File: src/rtl/eda_regional_max_scan.sv
// eda_regional_max_scan: scans an M x N image held in a single-port RAM and streams a
// local-maximum mask bit per pixel (4- or 8-connected) over valid/ready.
module eda_regional_max_scan #(
    parameter int M = 6,
    parameter int N = 6,
    parameter int PIXEL_WIDTH = 8,
    parameter int CONN = 8,
    parameter int ADDR_WIDTH = (M * N > 1) ? $clog2(M * N) : 1
) (
    input  logic                   clk,
    input  logic                   reset_n,
    input  logic                   clear,
    input  logic                   write_en,
    input  logic [ADDR_WIDTH-1:0]  wr_addr,
    input  logic [PIXEL_WIDTH-1:0] pixel_in,
    input  logic                   start,
    input  logic                   strict,
    output logic                   busy,
    output logic                   done,
    output logic                   mask_valid,
    input  logic                   mask_ready,
    output logic [ADDR_WIDTH-1:0]  mask_addr,
    output logic                   mask_bit
);
    localparam int PIX = M * N;
    localparam int RW = $clog2(M + 1);
    localparam int CW = $clog2(N + 1);
    localparam int KW = $clog2(CONN + 2);
    localparam logic [KW-1:0] K_LAST = KW'(CONN + 1);
    localparam logic [CW-1:0] COL_LAST = CW'(N - 1);
    localparam logic [ADDR_WIDTH-1:0] LAST = ADDR_WIDTH'(PIX - 1);
    // {di,dj} per step k, two's complement 2-bit each; entry 0 is the centre
    localparam logic [39:0] T8 = {4'b0000, 4'b0101, 4'b0100, 4'b0111, 4'b0001,
                                  4'b0011, 4'b1101, 4'b1100, 4'b1111, 4'b0000};
    localparam logic [39:0] T4 = {20'b0, 4'b0100, 4'b0001, 4'b0011, 4'b1100, 4'b0000};
    localparam logic [39:0] TAB = (CONN == 8) ? T8 : T4;

    generate
        if (CONN != 4 && CONN != 8) begin : g_bad_conn
            $error("eda_regional_max_scan: CONN must be 4 or 8");
        end
    endgenerate

    typedef enum logic [1:0] {S_IDLE, S_SCAN, S_EMIT, S_FIN} state_t;

    state_t state, state_nx;
    logic [PIXEL_WIDTH-1:0] ram [PIX];
    logic [PIXEL_WIDTH-1:0] rdata, centre;
    logic [KW-1:0] k;
    logic [RW-1:0] row;
    logic [CW-1:0] col;
    logic [ADDR_WIDTH-1:0] pix, rd_addr, ram_addr;
    logic signed [1:0] di, dj;
    logic signed [RW:0] ni;
    logic signed [CW:0] nj;
    logic strict_q, flag, nb_ok, in_img, beaten, flag_nx, kill;

    assign kill = !reset_n || clear;
    assign {di, dj} = TAB[{k, 2'b00} +: 4];
    assign ni = $signed({1'b0, row}) + (RW + 1)'(di);
    assign nj = $signed({1'b0, col}) + (CW + 1)'(dj);
    assign in_img = !ni[RW] && ni < (RW + 1)'(M) && !nj[CW] && nj < (CW + 1)'(N);
    assign rd_addr = ADDR_WIDTH'(ni[RW-1:0]) * ADDR_WIDTH'(N) + ADDR_WIDTH'(nj[CW-1:0]);
    assign ram_addr = (state == S_IDLE) ? wr_addr : rd_addr;
    // nb_ok qualifies the data returning this cycle as an in-image neighbour
    assign beaten = nb_ok && (strict_q ? rdata >= centre : rdata > centre);
    assign flag_nx = flag && !beaten;
    assign busy = state == S_SCAN || state == S_EMIT;
    assign done = state == S_FIN;
    assign mask_valid = state == S_EMIT;

    always_ff @(posedge clk) begin
        if (!kill && state == S_IDLE && write_en && {1'b0, wr_addr} < (ADDR_WIDTH + 1)'(PIX))
            ram[wr_addr] <= pixel_in;
        rdata <= ram[ram_addr];
    end

    always_comb begin
        state_nx = state;
        case (state)
            S_IDLE:  state_nx = start ? S_SCAN : S_IDLE;
            S_SCAN:  state_nx = (k == K_LAST) ? S_EMIT : S_SCAN;
            S_EMIT:  state_nx = !mask_ready ? S_EMIT : (pix == LAST) ? S_FIN : S_SCAN;
            default: state_nx = S_IDLE;
        endcase
        if (kill) state_nx = S_IDLE;
    end

    always_ff @(posedge clk) begin
        state <= state_nx;
        if (kill) begin
            k         <= '0;
            row       <= '0;
            col       <= '0;
            pix       <= '0;
            strict_q  <= 1'b0;
            flag      <= 1'b0;
            nb_ok     <= 1'b0;
            centre    <= '0;
            mask_bit  <= 1'b0;
            mask_addr <= '0;
        end else begin
            case (state)
                S_IDLE: if (start) begin
                    strict_q <= strict;
                    k        <= '0;
                    row      <= '0;
                    col      <= '0;
                    pix      <= '0;
                end
                S_SCAN: begin
                    k     <= (k == K_LAST) ? '0 : k + 1'b1;
                    nb_ok <= k != '0 && in_img;
                    flag  <= (k == '0) ? 1'b1 : flag_nx;
                    if (k == KW'(1)) centre <= rdata;
                    if (k == K_LAST) begin
                        mask_bit  <= flag_nx;
                        mask_addr <= pix;
                    end
                end
                S_EMIT: if (mask_ready && pix != LAST) begin
                    pix <= pix + 1'b1;
                    col <= (col == COL_LAST) ? '0 : col + 1'b1;
                    row <= (col == COL_LAST) ? row + 1'b1 : row;
                end
                default: ;
            endcase
        end
    end
endmodule

File: config.mk
export PLATFORM = ihp-sg13g2
export DESIGN_NAME = eda_regional_max_scan
export DESIGN_NICKNAME = d
export VERILOG_FILES = /design/src/rtl/eda_regional_max_scan.sv
export SDC_FILE = /design/constraint.sdc
export NUM_CORES = 1
export LEC_CHECK = 0
export ABC_AREA = 1
export BUFFER_PORTS_ARGS = -buffer_cell sg13g2_buf_4
export CAP_MARGIN = 20
export CORE_ASPECT_RATIO = 1.1
export CORE_MARGIN = 35
export CORE_UTILIZATION = 60
export CTS_BUF_LIST = sg13g2_buf_8
export DETAILED_ROUTE_END_ITERATION = 12
export HOLD_SLACK_MARGIN = 0.1
export PLACE_DENSITY = 0.8
export SLEW_MARGIN = 20
export SYNTH_ARGS = -nofsm -noshare
export SYNTH_HDL_FRONTEND = slang
export SYNTH_SLANG_ARGS = --single-unit
File: constraint.sdc
create_clock -name clk -period 5.15 [get_ports clk]
set_clock_uncertainty 0.1 [all_clocks]
set_input_delay 0.515 -clock clk [delete_from_list [all_inputs] [get_ports clk]]
set_output_delay 0.515 -clock clk [all_outputs]
set_load 0.02 [all_outputs]
; After elaboration in Yosys (flattened, before gate mapping)
; Memories as Yosys holds them, arrays and structs flattened. A register that Yosys moved wholly into a read port is not among the register bits.
; Index checks and enable logic that the tools add are counted.
[op_classes]
add_sub_neg = 7
mul = 1
n_lt_le_gt_ge = 5
n_eq_ne = 11
shift = 1
muxes = 23
n_reduce_logical = 28
[ops]
columns = cell, count
row1 = variable part select 40 x 7 -> 4 bit (first input constant), 1
row2 = two-way mux 6 bit, 3
row3 = two-way mux 3 bit, 5
row4 = one-hot mux 3 bit (2 select lines), 2
row5 = one-hot mux 6 bit (2 select lines), 1
row6 = logical AND 1 bit, 10
row7 = adder 4 x 2 -> 4 bit, 2
row8 = greater-or-equal comparator 8 bit, 1
row9 = greater-than comparator 8 bit, 1
row10 = less-than comparator 4 bit (second input constant), 2
row11 = two-way mux 4 bit, 2
row12 = one-hot mux 4 bit (2 select lines), 1
row13 = AND reduction 2 bit, 4
row14 = adder 3 x 1 -> 3 bit (second input constant), 2
row15 = adder 6 x 1 -> 6 bit (second input constant), 1
row16 = adder 6 x 3 -> 6 bit, 1
row17 = equality test 6 bit (second input constant), 1
row18 = less-than comparator 6 bit (second input constant), 1
row19 = two-way mux 2 bit, 3
row20 = inequality test 6 bit (second input constant), 1
row21 = one-hot mux 2 bit (3 select lines), 1
row22 = zero test 1 bit, 5
row23 = multiplier 3 x 2 -> 5 bit (second input constant), 1
row24 = two-way mux 1 bit, 5
row25 = 15 further kinds, 19
[word_totals]
reg_bits = 36
mem_bits_rw = 288
input_bits = 21
n_memories = 1
[mem_list]
columns = name, depth, width, rd, rd_clocked_by_memory_dff, wr, line
row1 = ram, 36, 8, 1, 1, 1, 47  ; logic [PIXEL_WIDTH-1:0] ram [PIX];

; Longest topological paths before layout
; Gate-level depths: netlist of the first run.
[logic_depth]
depth_word = 8
depth_mapped = 21

; Worst setup path after synthesis of the first run
; No wires, ideal clock.
[synth_path]
path_kind = input -> register
from = input port wr_addr[0]
to = register rdata[3], read port of ram
arrival_ns = 1.634
slack_ns = 3.296
path_stages = 12
path_cell_list = buf_1 -> a21oi_1 -> buf_2 -> buf_2 -> buf_1 -> mux2_1 -> a21oi_1 -> a21oi_1 -> o21ai_1 -> nand3_1 -> nand3_1 -> nand2_1
[synth_between]
elab_chain_len = 1
[synth_rtl]
columns = item, line
row1 = from (decl), 14  ; input logic [ADDR_WIDTH-1:0] wr_addr,
row2 = two-way mux 6 bit, 64  ; assign ram_addr = (state == S_IDLE) ? wr_addr : rd_addr;
row3 = to (decl), 48  ; logic [PIXEL_WIDTH-1:0] rdata, centre;
; No other way between the ends.
; A chain may end at the register's enable or synchronous reset.

; Worst setup path in the final report of the first run
[layout_path]
from = register col[0]
to = register rdata[7], read port of ram
[layout_between]
elab_chain_len = 3
[layout_rtl]
columns = item, line
row1 = from (decl), 51  ; logic [CW-1:0] col;
row2 = from (signal assigned), 123  ; col <= (col == COL_LAST) ? '0 : col + 1'b1;
row3 = adder 4 x 2 -> 4 bit, 61  ; assign nj = $signed({1'b0, col}) + (CW + 1)'(dj);
row4 = adder 6 x 3 -> 6 bit, 63  ; assign rd_addr = ADDR_WIDTH'(ni[RW-1:0]) * ADDR_WIDTH'(N) + ADDR_WIDTH'(nj[CW-1:0]);
row5 = two-way mux 6 bit, 64
; No other way between the ends.

==> key figures, run 1 <==
Run status
  – Run status: complete, no violations

Clocking
  – Later-pin clock latency in the skew report: roughly 300 ps
  – Root buffer cell: buf_8
  – Clock buffer depth: 3
  – Cts hold-fix bufs: 0
  – Setup Buffers After CTS: 0
  – Num CTS Buffers: 51
  – Clk sinks: 336
  – CTS tree: built
  – CTS-repair resized insts: 0
  – H-tree levels: 3
  – Worst-path clk slew: approximately 30 ps

Critical path
  – CP Max Fanout: 8
  – R2r endpoint: rdata[7]
  – Critical Path RT: 5220 ps
  – Reg2Reg Depth: 17
  – R2R Path Start: col[0]
  – Reg2reg setup slack: 2250 ps
  – CP arrival: ~3000 ps
  – Type of origin of the critical path: register
  – CP Class: register to register
  – Worst Setup End Kind: register

Route
  – Routed Wire Length: about 60000 um
  – Post-route antenna net violation count: 0
  – Wire length per cell: 24.6 um
  – Vias: 14479
  – Initial DRC Count: 944
  – Vias/cell: 5.90
  – DRC Markers: 0
  – First-pass DRT Iterations: 5

Global route
  – Remaining Overflow, GRT: 0
  – Initial antenna violation count: 0
  – Largest net degree at the start of global routing: 9
  – Vias in the first global route: ~14000
  – First-pass GRT wire length: 92500 um
  – GRT Resource Usage Total: 0.0875

Floorplan
  – # Taps: 0
  – Die Y: about 310 um
  – Die area: between 80000 and 90000 um2
  – Die Span X: about 280 um
  – Initial Utilization: 0.616
  – Core Rows: around 60
  – Placeable Area: between 40000 and 50000 um2
  – Ports: 31

Logic synthesis
  – #FFs+latches synth: between 300 and 400
  – YS warnings: 1
  – Top-count cell post-synth: o21ai_1
  – Post-synth top flop: dfrbpq_1
  – Mapped Area: approximately 30000 um2
  – Area leader, netlist: dfrbpq_1
  – Synthesized instance count: 1971
  – Syn_area_per_cell: 15.5 um2
  – Cell variety after synth: 29
  – Synth top area share: 0.540
  – Commonest cells post-synth: o21ai_1, nand2_1, dfrbpq_1
  – Seq/Total Area, Yosys: 0.540
  – Synth top area cells: dfrbpq_1, o21ai_1, nand2_1

STA
  – Setup violations, final: 0
  – Worst slew pin tran: a little under 800 ps
  – Max-fanout violation count: 0
  – RSZ-0062 raised after global routing: no
  – Fmax: 0.345 GHz
  – Fin crit share: 0.563
  – Final Hold Viols: 0
  – Slew Limit Fails: 0
  – Min Tclk post-route: around 2900 ps
  – Post-route setup TNS: 0 ps
  – Slew margin rel.: 0.686

Power and ir drop
  – Pleak: ~1100 nW
  – Pwr Density: about 160 nW/um2
  – Worst vdd ir: around 5700 uV

Final layout
  – Final #Nets: about 2500
  – Share of layout cells above drive strength 1: 0.0465
  – Antenna Cells: 0
  – Util after Layout: 0.704
  – Post-synthesis to final-layout area growth: 14.3%
  – Fillers: about 2400

Placement
  – IO buf count: 30
  – GPL Wtd Cong: 0.504
  – Post-DP HPWL: roughly 47000 um

Hold path
  – Origin of the worst min-delay path: ram[18][3]
  – Worst hold path class: register to register
  – Worst Hold Depth: 2
  – Worst Hold End: ram[18][3]

Run
  – Max-cap viol count: 0
-- power by group --
part | switching (mW) | internal [mW]
Combinational | 0.255 | 0.132
Clock | 0.650 | 0.814
Sequential | 0.0362 | 3.66
-- state kept, by name, indices dropped and copies added (netlist names), 2 cells and up --
signal     flops
ram          288
centre         8
rdata          8
mask_addr      6
pix            6
k              4
col            3
row            3
di             2
dj             2
state          2
-- logic make-up (layout without fill, tap and decap cells) --
group,count (synthesis),in the layout,synth area share
xor gates and xnor gates,12,12,0.00572
DFF,336,336,0.540
other,1,336,0.000238
buffers and inverters,205,351,0.0541
AOI/OAI and AO/OA,550,550,0.165
and+or+nand+nor,850,850,0.225
muxes,17,17,0.0101
-- worst max-delay path, stage by stage, from the launching register on --
cell,delay (ps)
dfrbpq_1,250
nand2_2,80
o21ai_1,190
xnor2_1,180
nand2_1,150
nand3_1,80
nand3_1,290
nand2_2,140
buf_1,210
buf_1,220
buf_1,220
buf_1,210
nand2b_1,90
nand3_1,50
nand3_1,80
nand3_1,70
nand3_1,110
nand2_1,60
-- how the worst max path moves through the flow --
stage | startpoint | endpoint
2_1_floorplan | wr_addr[0] | rdata[3]
3_3_place_gp | reset_n | ram[15][6]
3_5_place_dp | wr_addr[0] | rdata[5]
4_1_cts | col[0] | rdata[7]
5_1_grt | col[0] | rdata[7]
6_report | col[0] | rdata[7]
-- metrics by stage --
stage / cell area [um2] / setup slack (ps) / total power [mW] / hold slack [ps] / cells
floorplan: 32900 / 3300 / 4.00 / 164 / 2306
global placement: 33500 / 2380 / 4.10 / 175 / 2395
detailed placement: 33500 / 2260 / 4.11 / 180 / 2395
CTS: 34800 / 2290 / 5.54 / 190 / 2452
global route: 34800 / 1980 / 5.69 / 202 / 2452
finish: 34800 / 2250 / 5.55 / 187 / 2452
-- area by class of cell --
| type | instances | area (um2) | area share |
|---|---|---|---|
| flip-flops and latches | 336 | 16500 | 0.472 |
| multi-input cells | 1429 | 12400 | 0.355 |
| tie cells | 336 | 2440 | 0.0700 |
| repair buffers | 227 | 1870 | 0.0535 |
| clock buffers | 57 | 1340 | 0.0386 |
| inverters | 67 | 376 | 0.0108 |
-- placed cells by master, fill, tap and decap left out, drive strengths merged --
master	Yosys	final
o21ai	461	461
nand2	460	460
dfrbpq	336	336
tiehi	1	336
buf	138	284
nand2b	188	188
nand3	93	93
a21oi	80	80
inv	67	67
nor2	58	58
nor2b	23	23
nor3	21	21
mux2	17	17
a22oi	8	8
xnor2	8	8
xor2	4	4
nor4	2	2
and2	2	2
nand4	2	2
and3	1	1
a221oi	1	1
-- per-layer routing --
metal,part of all wire,wire length [um],up-vias,GRT usage
Metal1,-,-,7427,-
Metal2,0.54,32400,6543,0.227
Metal3,0.40,24400,505,0.128
Metal4,0.056,3400,4,0.00572
Metal5,0.00042,25,-,0
No activity file was read; power rests on OpenSTA's default activity.
==> run 2: changes to the inputs <==
clock period = 2.7 ns   (was 5.15 ns; I/O delays follow)
==> run 2 against run 1 <==
Against the previous run:
- cell count up 1.1%
- core utilization increased by 0.51 points
- combinational power grew 97%
==> key figures, run 2 (synthesis gave the netlist of run 1 again) <==
Run status
  – Run status: complete, no violations

Final layout
  – Final #Nets: 2497
  – Reg with most FFs: ram
  – Register area: 16500 um2
  – Share of layout cells above drive strength 1: 0.0492
  – Post-synthesis to final-layout area growth: 15.2%
  – Most common cell after layout, fill and taps aside: o21ai_1
  – Fin area: 35100 um2
  – Fillers: approximately 2400
  – Number of flip-flops under the largest register name: ~290
  – Util after Layout: 0.709
  – Antenna Cells: 0
  – Cell Count, Final, Fillers Out: between 2000 and 2500
  – Most frequent cells in the layout: o21ai_1, nand2_1, dfrbpq_1, tiehi, buf_1
  – Multi-input gate area: 12400 um2
  – Biggest regs: ram (288), centre (8), rdata (8)

Floorplan
  – Core Rows: between 60 and 70
  – Die Span X: 285 um
  – Die area: 87300 um2
  – Ports: 31
  – # Taps: 0
  – Die Y: between 300 and 400 um
  – Initial Utilization: 0.616
  – Placeable Area: 49500 um2

Power and ir drop
  – Worst vdd ir: around 8800 uV
  – Pwr Density: slightly above 300 nW/um2
  – Logic gate share of total power: 0.072
  – Internal: ~9 mW
  – Clock power frac: 0.263
  – Sequential share of power: 0.665
  – Pleak: 1070 nW
  – NetSw: approximately 1.8 mW
  – Sw frac: 0.171

STA
  – Post-route setup TNS: 0 ps
  – Final Hold Viols: 0
  – Slew Limit Fails: 0
  – Worst slew pin tran: 719 ps
  – Fmax: ~0.42 GHz
  – Max-fanout violation count: 0
  – Fin crit share: 0.884
  – Slew margin rel.: 0.713
  – Setup violations, final: 0
  – Min Tclk post-route: approximately 2400 ps
  – RSZ-0062 raised after global routing: no
  – WHS: 120 ps

Clocking
  – Clock buffer depth: 3
  – H-tree levels: 3
  – Root buffer cell: buf_8
  – CTS tree: built
  – Clk sinks: around 340
  – Num CTS Buffers: 51
  – Later-pin clock latency in the skew report: approximately 300 ps
  – Worst-path clk slew: about 30 ps

Route
  – Initial DRC Count: about 970
  – Routed Wire Length: 61200 um
  – DRC Markers: 0
  – First-pass DRT Iterations: 6
  – Post-route antenna net violation count: 0
  – Vias: approximately 15000
  – Vias/cell: 5.98
  – Wire length per cell: 24.7 um

Critical path
  – Crit-path most repeated cell: nand3_1
  – CP peak stage delay: 260 ps
  – CP Max Fanout: 8
  – Type of origin of the critical path: register
  – Slowest cell on crit path: xnor2_1
  – CP arrival: between 2000 and 2500 ps
  – CP Class: register to register
  – Cells along the critical path: xnor2_1, nand3_1, nand2_2, nand2_2, nand3_1, nand3_1, nand2_2, buf_1, buf_1, nand2b_1, nand3_1, nand3_1, nand3_1, nand3_1, nand2_1
  – Worst Setup End Kind: register
  – Critical Path RT: 2780 ps
  – Buffer and inverter count on the worst path: 2
  – Top Family by Delay on Critical Path: simple AND/OR/NAND/NOR gates

Global route
  – Initial antenna violation count: 0
  – Largest net degree at the start of global routing: 9
  – GRT Resource Usage Total: 0.0894
  – Vias in the first global route: 13967
  – Remaining Overflow, GRT: 0
  – First-pass GRT wire length: approximately 93000 um

Placement
  – GPL Wtd Cong: about 0.5
  – Post-DP HPWL: approximately 48000 um
  – IO buf count: 30
  – Placed Cells: 2420
  – Placed instance area: between 30000 and 40000 um2

Run
  – Max-cap viol count: 0

Hold path
  – Worst hold path class: input pin to register
==> run 2: cell count changes in the layout (fill, tap and decap cells not counted), sizes merged <==
cell / before / now
buf: 284 / 309
dlygate4sd3: 0 / 3
==> run 2: through the flow <==
stage	setup slack (ps)	total power [mW]
2_1_floorplan	988	7.63
6_report	314	10.6
3_5_place_dp	383	7.86
3_3_place_gp	467	7.84
5_1_grt	141	10.9
4_1_cts	364	10.6
==> run 2: power by group through the flow <==
stage          Combinational [mW]  Sequential (mW)  Clock, mW
3_5_place_dp                0.737             7.12          0
2_1_floorplan               0.532             7.10          0
4_1_cts                     0.744             7.05       2.81
6_report                    0.764             7.05       2.79
3_3_place_gp                0.720             7.12          0
5_1_grt                     0.844             7.06       2.98
==> run 2: metal layers <==
metal	routed length (um)	global-route usage	up-vias
Metal5	1	0	-
Metal4	3240	0.00339	2
Metal1	-	-	7480
Metal3	25700	0.136	480
Metal2	32300	0.228	6864
==> run 2: final cells by class <==
| cell class | instances | share of cell area |
|---|---|---|
| sequential | 336 | 0.469 |
| clock buffer | 57 | 0.0383 |
| multi-input combinational | 1429 | 0.352 |
| inverter | 67 | 0.0107 |
| tie | 336 | 0.0695 |
| timing repair buffer | 255 | 0.0603 |
==> run 2: tightest hold or removal path, stage by stage <==
cell     delay [ps]
buf_4            60
inv_1            80
o21ai_1          80
==> run 2: what timing repair did <==
action | 4_1_cts | 5_1_grt
endpoints found under the hold margin | 2 | 0
hold buffers | 3 | 0
gates resized for setup | 0 | 0
setup buffers | 0 | 0
==> run 2: final timing paths <==
path / from / end / slack, ps / cells past startpoint
worst max-delay path: row[0] / rdata[2] / 310 / 15
worst min-delay path: pixel_in[4] / ram[0][4] / 120 / 3
worst max register to register: row[0] / rdata[2] / 310 / 15
worst min register to register: ram[10][6] / ram[10][6] / 190 / 2
